`config.mk`:
```
export PLATFORM = asap7
export DESIGN_NAME = hazard_scoreboard_flat
export DESIGN_NICKNAME = d
export VERILOG_FILES = /design/src/rtl/hazard_scoreboard_if.sv /design/src/rtl/hazard_scoreboard.sv /design/src/flat_wrapper.sv
export SDC_FILE = /design/constraint.sdc
export NUM_CORES = 1
export LEC_CHECK = 0
export CORE_MARGIN = 3
export CORE_UTILIZATION = 40
export CORNER = BC
export DETAILED_ROUTE_END_ITERATION = 16
export DONT_BUFFER_PORTS = 1
export PLACE_DENSITY = 0.64
export SETUP_SLACK_MARGIN = 40.0
export SYNTH_ARGS = -nofsm -noshare
export SYNTH_HDL_FRONTEND = slang
export SYNTH_SLANG_ARGS = --single-unit
```
`constraint.sdc`:
```
# times in ps, capacitances in fF
create_clock -name clk_i -period 340 [get_ports clk_i]
set_clock_uncertainty 15 [all_clocks]
set_input_delay 17 -clock clk_i [delete_from_list [all_inputs] [get_ports clk_i]]
set_output_delay 17 -clock clk_i [all_outputs]
set_load 5 [all_outputs]
```
`src/rtl/hazard_scoreboard_if.sv`:
```
// DU-side hazard scoreboard bundle.
// master drives DU/XU status; slave is the scoreboard.
interface hazard_scoreboard_if #(
  parameter int NREG  = 32,
  parameter int CNT_W = 16
);
  logic             du_instruct_valid_i;
  logic [5:0]       du_instruct_type_i;
  logic [4:0]       du_rs0_i;
  logic [4:0]       du_rs1_i;
  logic [4:0]       du_rdt_i;
  logic             du_is_load_i;
  logic             du_is_mcyc_i;
  logic             flush_i;
  logic             mcyc_done_i;
  logic             mcyc_kill_i;
  logic             stall_o;
  logic [NREG-1:0]  busy_vec_o;
  logic [CNT_W-1:0] stall_cnt_o;

  modport master (
    output du_instruct_valid_i, du_instruct_type_i,
    output du_rs0_i, du_rs1_i, du_rdt_i,
    output du_is_load_i, du_is_mcyc_i,
    output flush_i, mcyc_done_i, mcyc_kill_i,
    input  stall_o, busy_vec_o, stall_cnt_o
  );

  modport slave (
    input  du_instruct_valid_i, du_instruct_type_i,
    input  du_rs0_i, du_rs1_i, du_rdt_i,
    input  du_is_load_i, du_is_mcyc_i,
    input  flush_i, mcyc_done_i, mcyc_kill_i,
    output stall_o, busy_vec_o, stall_cnt_o
  );
endinterface

```
`src/rtl/hazard_scoreboard.sv`:
```
// Load-use and multi-cycle-op scoreboard beside DU.
// Stalls DU until in-flight results become forwardable.
module hazard_scoreboard #(
  parameter int NREG  = 32,
  parameter int CNT_W = 16
) (
  input logic               clk_i,
  input logic               rst_i,
  hazard_scoreboard_if.slave hz
);

  logic [NREG-1:0]  ld_q, ld_d;
  logic             mc_busy_q, mc_busy_d;
  logic [4:0]       mc_rdt_q, mc_rdt_d;
  logic [CNT_W-1:0] cnt_q, cnt_d;

  logic [NREG-1:0]  blk;
  logic [5:0]       ty;
  logic             uses_rs, uses_rs1, writes_rd;
  logic             raw0, raw1, waw, strct;
  logic             stall, issue;

  assign ty        = hz.du_instruct_type_i;
  assign uses_rs   = |ty[5:2];
  assign uses_rs1  = ty[5] | ty[3] | ty[2];
  assign writes_rd = (ty[5] | ty[4] | ty[1] | ty[0])
                   & (hz.du_rdt_i != 5'd0);

  always_comb begin
    blk = '0;
    for (int r = 0; r < NREG; r++) begin
      blk[r] = ld_q[r]
             | (mc_busy_q && (mc_rdt_q == 5'(r)));
    end
    blk[0] = 1'b0;
  end

  assign raw0  = uses_rs  & blk[hz.du_rs0_i];
  assign raw1  = uses_rs1 & blk[hz.du_rs1_i];
  assign waw   = writes_rd & mc_busy_q
               & (mc_rdt_q == hz.du_rdt_i);
  assign strct = hz.du_is_mcyc_i & mc_busy_q
               & ~hz.mcyc_done_i;

  assign stall = hz.du_instruct_valid_i & ~hz.flush_i
               & (raw0 | raw1 | waw | strct);
  assign issue = hz.du_instruct_valid_i & ~stall
               & ~hz.flush_i;

  // One-cycle countdown: a load result is forwardable from MEM.
  always_comb begin
    ld_d = '0;
    if (issue && hz.du_is_load_i && writes_rd) begin
      ld_d[hz.du_rdt_i] = 1'b1;
    end
  end

  // A new mcyc issue on the done cycle wins over the clear.
  always_comb begin
    mc_busy_d = mc_busy_q;
    mc_rdt_d  = mc_rdt_q;
    if (hz.mcyc_kill_i || hz.mcyc_done_i) begin
      mc_busy_d = 1'b0;
    end
    if (issue && hz.du_is_mcyc_i && writes_rd) begin
      mc_busy_d = 1'b1;
      mc_rdt_d  = hz.du_rdt_i;
    end
  end

  always_comb begin
    cnt_d = cnt_q;
    if (stall && (cnt_q != '1)) begin
      cnt_d = cnt_q + 1'b1;
    end
  end

  always_ff @(posedge clk_i) begin
    if (rst_i) begin
      ld_q      <= '0;
      mc_busy_q <= 1'b0;
      mc_rdt_q  <= 5'd0;
      cnt_q     <= '0;
    end else begin
      ld_q      <= ld_d;
      mc_busy_q <= mc_busy_d;
      mc_rdt_q  <= mc_rdt_d;
      cnt_q     <= cnt_d;
    end
  end

  assign hz.stall_o     = stall;
  assign hz.busy_vec_o  = blk;
  assign hz.stall_cnt_o = cnt_q;

endmodule

```
`src/flat_wrapper.sv`:
```
// flat-port wrapper written by rule: the top's interface ports become plain ports
module hazard_scoreboard_flat 
#(
  parameter int NREG  = 32,
  parameter int CNT_W = 16
)
  (clk_i, rst_i, hz_du_instruct_valid_i, hz_du_instruct_type_i, hz_du_rs0_i, hz_du_rs1_i, hz_du_rdt_i, hz_du_is_load_i, hz_du_is_mcyc_i, hz_flush_i, hz_mcyc_done_i, hz_mcyc_kill_i, hz_stall_o, hz_busy_vec_o, hz_stall_cnt_o);
  hazard_scoreboard_if #(.NREG(NREG), .CNT_W(CNT_W)) hz_i ();
  input logic clk_i;
  input logic rst_i;
  input wire logic [$bits(hz_i.du_instruct_valid_i)-1:0] hz_du_instruct_valid_i;
  input wire logic [$bits(hz_i.du_instruct_type_i)-1:0] hz_du_instruct_type_i;
  input wire logic [$bits(hz_i.du_rs0_i)-1:0] hz_du_rs0_i;
  input wire logic [$bits(hz_i.du_rs1_i)-1:0] hz_du_rs1_i;
  input wire logic [$bits(hz_i.du_rdt_i)-1:0] hz_du_rdt_i;
  input wire logic [$bits(hz_i.du_is_load_i)-1:0] hz_du_is_load_i;
  input wire logic [$bits(hz_i.du_is_mcyc_i)-1:0] hz_du_is_mcyc_i;
  input wire logic [$bits(hz_i.flush_i)-1:0] hz_flush_i;
  input wire logic [$bits(hz_i.mcyc_done_i)-1:0] hz_mcyc_done_i;
  input wire logic [$bits(hz_i.mcyc_kill_i)-1:0] hz_mcyc_kill_i;
  output wire logic [$bits(hz_i.stall_o)-1:0] hz_stall_o;
  output wire logic [$bits(hz_i.busy_vec_o)-1:0] hz_busy_vec_o;
  output wire logic [$bits(hz_i.stall_cnt_o)-1:0] hz_stall_cnt_o;
  assign hz_i.du_instruct_valid_i = hz_du_instruct_valid_i;
  assign hz_i.du_instruct_type_i = hz_du_instruct_type_i;
  assign hz_i.du_rs0_i = hz_du_rs0_i;
  assign hz_i.du_rs1_i = hz_du_rs1_i;
  assign hz_i.du_rdt_i = hz_du_rdt_i;
  assign hz_i.du_is_load_i = hz_du_is_load_i;
  assign hz_i.du_is_mcyc_i = hz_du_is_mcyc_i;
  assign hz_i.flush_i = hz_flush_i;
  assign hz_i.mcyc_done_i = hz_mcyc_done_i;
  assign hz_i.mcyc_kill_i = hz_mcyc_kill_i;
  assign hz_stall_o = hz_i.stall_o;
  assign hz_busy_vec_o = hz_i.busy_vec_o;
  assign hz_stall_cnt_o = hz_i.stall_cnt_o;
  hazard_scoreboard #(.NREG(NREG), .CNT_W(CNT_W)) u_core (.clk_i(clk_i), .rst_i(rst_i), .hz(hz_i));
endmodule
```
* After elaboration in Yosys (flattened, before gate mapping)
Cells that the tools add are included.
Storage, ports and cells: flip-flop bits (word level) 54, input bits 29, output and inout bits 49, logic and storage cells 146
Operators by class: add/subtract/negate cells 1, $lt $le $gt $ge 4, eq/ne operators 33, mux-type cells 8, bitwise logic cells 54, reductions and logical operators 42
Operator list (count):
- == test 5 bit, second input constant | 16
- == test 5 x 4 -> 1 bit, second input constant | 8
- OR 1 bit | 39
- logical AND 1 bit | 37
- == test 5 x 3 -> 1 bit, second input constant | 4
- < comparator 5 x 6 -> 1 bit, second input constant | 3
- adder 16 x 1 -> 16 bit, second input constant | 1
- inequality test 16 bit, second input constant | 1
- AND 1 bit | 11
- binary-select mux 1 bit (select 5 bit) | 2
- == test 5 x 2 -> 1 bit, second input constant | 2
- demux 1 bit (select 5 bit) | 1
- == test 5 x 1 -> 1 bit, second input constant | 1
- == test 5 bit | 1
- greater-or-equal comparator 5 x 1 -> 1 bit, second input constant | 1
- 2-to-1 mux 1 bit | 5
- nonzero test 5 bit | 1
- NOT 1 bit | 4
- OR reduction 4 bit | 1
- nonzero test 2 bit | 1
- OR reduction 2 bit | 1
- logical OR 1 bit | 1

* Depth between registers and ports, before layout
depth in word-level cells 17, gate-level depth with buffers 12

* Worst setup path before layout
Ideal clock, no wire load.
path kind register -> register, start point register u_core.mc_rdt_q[1], end point register u_core.cnt_q[1] (netlist: u_core.hz.stall_cnt_o[1]), arrival time 290.0 ps, setup slack 20.0 ps, stages on the path, launching flop included 11, clock period less this slack 320.0 ps, path through DFFHQNx1 -> BUFx2 -> OR4x1 -> OAI21x1 -> OA211x2 -> OA21x2 -> AO221x1 -> AO211x2 -> BUFx4f -> AND5x1 -> AO21x2
On the way: cells in the longest elaborated chain, start to end 11, elaborated cells on any way between the ends 106, classes of those cells eq/ne: 32; mux: 4; bitwise: 38; reduce/logical: 32
Ends and longest elaborated chain:
- from (decl) | RTL line hazard_scoreboard.sv:14 | logic [4:0] mc_rdt_q, mc_rdt_d;
- from (signal assigned) | RTL line hazard_scoreboard.sv:87 | mc_rdt_q <= mc_rdt_d;
- == test 5 bit * | RTL line hazard_scoreboard.sv:33 | | (mc_busy_q && (mc_rdt_q == 5'(r)));
- logical AND 1 bit * | RTL line hazard_scoreboard.sv:33
- OR 1 bit * | RTL line hazard_scoreboard.sv:33
- net hz_busy_vec_o[18] | RTL line flat_wrapper.sv:22 | output wire logic [$bits(hz_i.busy_vec_o)-1:0] hz_busy_vec_o;
- binary-select mux 1 bit (select 5 bit) (on tied branches) | RTL line hazard_scoreboard.sv:38, hazard_scoreboard.sv:39
- 2-to-1 mux 1 bit (on tied branches) | RTL line hazard_scoreboard.sv:38, hazard_scoreboard.sv:39
- AND 1 bit (on tied branches) | RTL line hazard_scoreboard.sv:38, hazard_scoreboard.sv:39
- OR 1 bit * (3 in a row) | RTL line hazard_scoreboard.sv:46 | & (raw0 | raw1 | waw | strct);
- AND 1 bit * | RTL line hazard_scoreboard.sv:46
- logical AND 1 bit * | RTL line hazard_scoreboard.sv:73 | if (stall && (cnt_q != '1)) begin
- to (signal assigned) | RTL line hazard_scoreboard.sv:88 | cnt_q <= cnt_d;
- to (decl) | RTL line hazard_scoreboard.sv:15 | logic [CNT_W-1:0] cnt_q, cnt_d;
Mark *: on every way through the listed nets, which the timed path passes. The rest lies on a longest branch. The select of a mux whose other input is x is not followed. A chain may end at the register's enable or synchronous reset.

* Worst setup path in the final report
start point register u_core.mc_rdt_q[1], end point output port hz_stall_o
On the way: cells in the longest elaborated chain, start to end 10, elaborated cells on any way between the ends 105, classes of those cells eq/ne: 32; mux: 4; bitwise: 38; reduce/logical: 31
Ends and longest elaborated chain:
- == test 5 x 1 -> 1 bit (tied with other cells) | RTL line hazard_scoreboard.sv:33
- logical AND 1 bit | RTL line hazard_scoreboard.sv:33
- OR 1 bit | RTL line hazard_scoreboard.sv:33
- binary-select mux 1 bit (select 5 bit) (on tied branches) | RTL line hazard_scoreboard.sv:38, hazard_scoreboard.sv:39
- 2-to-1 mux 1 bit (on tied branches) | RTL line hazard_scoreboard.sv:38, hazard_scoreboard.sv:39
- AND 1 bit (on tied branches) | RTL line hazard_scoreboard.sv:38, hazard_scoreboard.sv:39
- OR 1 bit | RTL line hazard_scoreboard.sv:46
- OR 1 bit * (2 in a row) | RTL line hazard_scoreboard.sv:46
- AND 1 bit * | RTL line hazard_scoreboard.sv:46
- to (decl) | RTL line flat_wrapper.sv:21 | output wire logic [$bits(hz_i.stall_o)-1:0] hz_stall_o;
Mark *: on every way between the ends. The rest lies on a longest branch, timed or not. The select of a mux whose other input is x is not followed.

==> out/results.env <==
GLOBALROUTE.TOTALOVERFLOW=0
DETAILED_PLACE.AREA_UM2=56.3
POST-DP-HPWL_UM=1240
LAYOUTNONFILLERINSTCOUNT=603
WORSTPATHARRIVAL_PS=306
CP-END-KIND='primary output'
DIE_H_UM=17.6
MAX-VDD-IR-DROP_uV=3350
TOTAL_LEAKAGE_POWER_uW=0.0428
GPL.FINAL_WEIGHTED_CONGESTION=0.565
TRITONCTS='done'
SYNTH.TOP_CELLS.BY_AREA='DFFHQNx1 29%, NAND2x1 6.7%, AND4x1 5.7%'
DRT-INITIAL-DRC-COUNT=134
PLACE_INST=536
FIRST_DRT_PASS_ITERATION_COUNT=4
CLKSLEWWORSTSETUPHOLDPATHS_PS=25
GROUTE.USAGE.OVERALL=0.0601
FIN_CRIT_SH=0.995
REG2REG_TO='u_core.hz.stall_cnt_o[7]'
ANTENNA_CELLS_INSERTED=0
GRT_SETUP_UNREPAIRED='true'
NUMBER_OF_GLOBAL_ROUTE_VIAS_BEFORE_REPAIR=4141
ROUTE.DETAILED.WL_PER_INST_UM=2.70
INITIAL_CORE_UTIL=0.409
YOSYS.AREA.TOP_TYPE='DFFHQNx1'
FINAL_AREA_UM2=63.8
DRV.MAX_CAP_VIOLATION_COUNT=0
TOP_CELL_TYPE_S_SHARE_OF_SYNTHESIZED_AREA=0.288
FINAL-MAX-SLEW-VIOLATION-COUNT=0
DIE_AREA_UM2=309
NETLIST_AREA_UM2=53.7
FINALHOLDVIOLCOUNT=0
STARTPOINT_TYPE_OF_THE_WORST_SETUP_PATH='flop'
TIGHTESTPINTRANSITION_PS=111
CTS_BUFFER_DEPTH=2
NETS_IN_THE_SYNTHESIZED_NETLIST=484
AREAGROWTHSYNTHTOFINISH_PCT=18.9
PIN_COUNT=78
FINAL.MIN_CLOCK_PERIOD_PS=338
YOSYS_REGISTER_BITS=53
FINISH.NET_COUNT=548
SYNTH_FLOP_CELL='DFFHQNx1'
GRT_FIRST_PASS_WIRELENGTH_UM=2350
POWER.DENSITY_nW_PER_UM2=8060
ROWS=42
HOLD_SLACK_PS=0.358
YOSYS-TOP-CELLS-COUNT='53 x DFFHQNx1, 53 x INVx1, 41 x NAND2x1, 30 x AND4x1, 29 x AND2x2'
CRITICALPATHCATEGORY='flop to primary output'
FILLCELLCOUNT=640
FINAL_CRITICAL_PATH_SETUP_SLACK_PS=1.73
CRITICAL_PATH_ENDPOINT='hz_stall_o'
SYNTH.LIB_CELLS_USED.DISTINCT=37
TIMING.MAX_SLEW.REL_SLACK=0.654
R2R_START='u_core.mc_rdt_q[1]'
FINAL_ANTENNA_NET_COUNT=0
POSTSYNTHCELLCOUNT=455
CLK_LATENCY_PS=46
HTREEDEPTH=2
WORSTPATHMAXFANOUT=7
MAXCLOCKFREQUENCY_MHz=2960
POST_SYNTH.CELL_AREA_AVG_UM2=0.118
GRT_MAX_DEGREE=24
MIN-DELAY-PATH-CLASS='primary input to flop'
VIAS_PER_CELL=7.92
DETAIL_ROUTE.WIRELENGTH_UM=1630
SYNTHARSTFLOPSHARE=0
CRIT_PATH_FROM='u_core.mc_rdt_q[1]'
NUM_VIAS=4773
DP_SLACK_PS=14.0
DRC_ERRORS=0
DIE-WIDTH_UM=17.6
PLACEMENT.IO_BUFFERS=0
SETUP_TNS_PS=0
WORST_REG2REG_PATH_LENGTH_IN_CELLS=13
STATUS='complete, no violations'
FRACTION_OF_LAYOUT_INSTANCES_USING_A_DRIVE_STRENGTH_ABOVE_1=0.376
FINAL_SETUP_VIOLATION_COUNT=0
PLACEABLECOREAREA_UM2=131
CLKSINKCOUNT=53
CTS_ROOT_BUF='BUFx4'
YOSYSWARNINGS=1
CRITPATHREQUIREDTIME_PS=308
YOSYSSEQAREASHARE=0.288
CTS_INSERTED_BUFFERS=5
SLACK_OF_THE_WORST_REG_TO_REG_PATH_PS=2
-- stage by stage --
step	power, uW	util
2_1_floorplan	323	-
6_report	514	0.487
5_1_grt	524	0.487
3_5_place_dp	326	0.430
3_3_place_gp	326	0.430
4_1_cts	498	0.469
-- critical path: stages (launching register included) --
cell	delay [ps]
DFFHQNx2	53
BUFx3	20
OR4x2	37
OA21x2	23
AO221x1	24
AOI211x1	16
OA31x2	25
AO211x2	25
BUFx6f	14
AND2x4	16
-- registers in the layout, summed over array words and instances, names as in the netlist --
register	flops
u_core.mc_rdt_q	5
u_core.mc_busy_q	1
u_core.ld_q	31
u_core.hz.stall_cnt_o	16
-- how the worst min path moves through the flow --
stage / startpoint / end / slack, ps / cells past startpoint
detailed placement: hz_du_rdt_i[4] / u_core.ld_q[31] / 7 / 1
CTS: hz_du_rdt_i[1] / u_core.ld_q[20] / 0.7 / 4
finish: hz_du_is_mcyc_i / u_core.mc_busy_q / 0.4 / 4
global route: hz_du_is_mcyc_i / u_core.mc_busy_q / 1 / 4
global placement: hz_du_rdt_i[4] / u_core.ld_q[29] / 7 / 1
floorplan: rst_i / u_core.hz.stall_cnt_o[14] / 10 / 2
-- metal layers --
layer / part of all wire / track usage / vias up / routed length [um]
M5: 0.069 / 0.0260 / 2 / 112
M2: 0.35 / 0.126 / 2495 / 571
M1: - / - / 1789 / -
M4: 0.13 / 0.0254 / 74 / 215
M7: 0 / 0 / - / 0
M6: 0 / 0 / 0 / 0
M3: 0.45 / 0.116 / 413 / 729
-- cell usage in the layout (no fill, tap or decap), types with 4 or more instances in the layout --
cell type	instances
AO32x1	8
BUFx6f	10
XOR2x2	4
BUFx3	43
NAND2x2	4
AND4x1	29
OR4x1	18
AO221x1	12
OR5x1	8
AND5x1	11
DFFHQNx1	50
INVx1	52
AOI21x1	4
BUFx2	30
NAND2x1	37
OR3x1	17
AND2x2	28
AO21x1	20
OR2x2	11
OAI21x1	9
OA21x2	12
NOR2x1	16
BUFx4	5
OA211x2	18
OA31x2	4
AND3x1	22
-- timing repair --
item | in CTS | in global routing
endpoints found under the setup margin | 52 | 54
pin swaps | 4 | 16
hold endpoints to repair | 48 | 0
gates resized for setup | 15 | 21
setup buffers | 13 | 13
gates cloned | 2 | 2
hold buffers | 30 | 0
-- area by class of cell --
class,count,area [um2],share of cell area
tie cells,1,0.0437,0.000686
clock buffers,7,1.06,0.0167
multi-input cells,317,34.1,0.534
repair buffers,86,8.19,0.128
inverters,55,2.45,0.0384
flip-flops and latches,53,15.5,0.243
well taps,84,2.45,0.0384
-- where the power goes --
part	switching, uW	internal (uW)	total [uW]
clock network	73.7	81.7	155
registers	2.10	236	238
logic	60.0	61.0	121
total	136	378	514
-- cells by family (layout without fill, tap and decap cells) --
| group | count (synthesis) | after routing | synth area share |
|---|---|---|---|
| xor+xnor | 4 | 4 | 0.0120 |
| compound gates | 103 | 103 | 0.239 |
| buf+inv | 84 | 148 | 0.0913 |
| other cells | 1 | 1 | 0.000815 |
| flops | 53 | 53 | 0.288 |
| simple gates | 210 | 210 | 0.368 |
No activity file was read; power rests on OpenSTA's default activity.
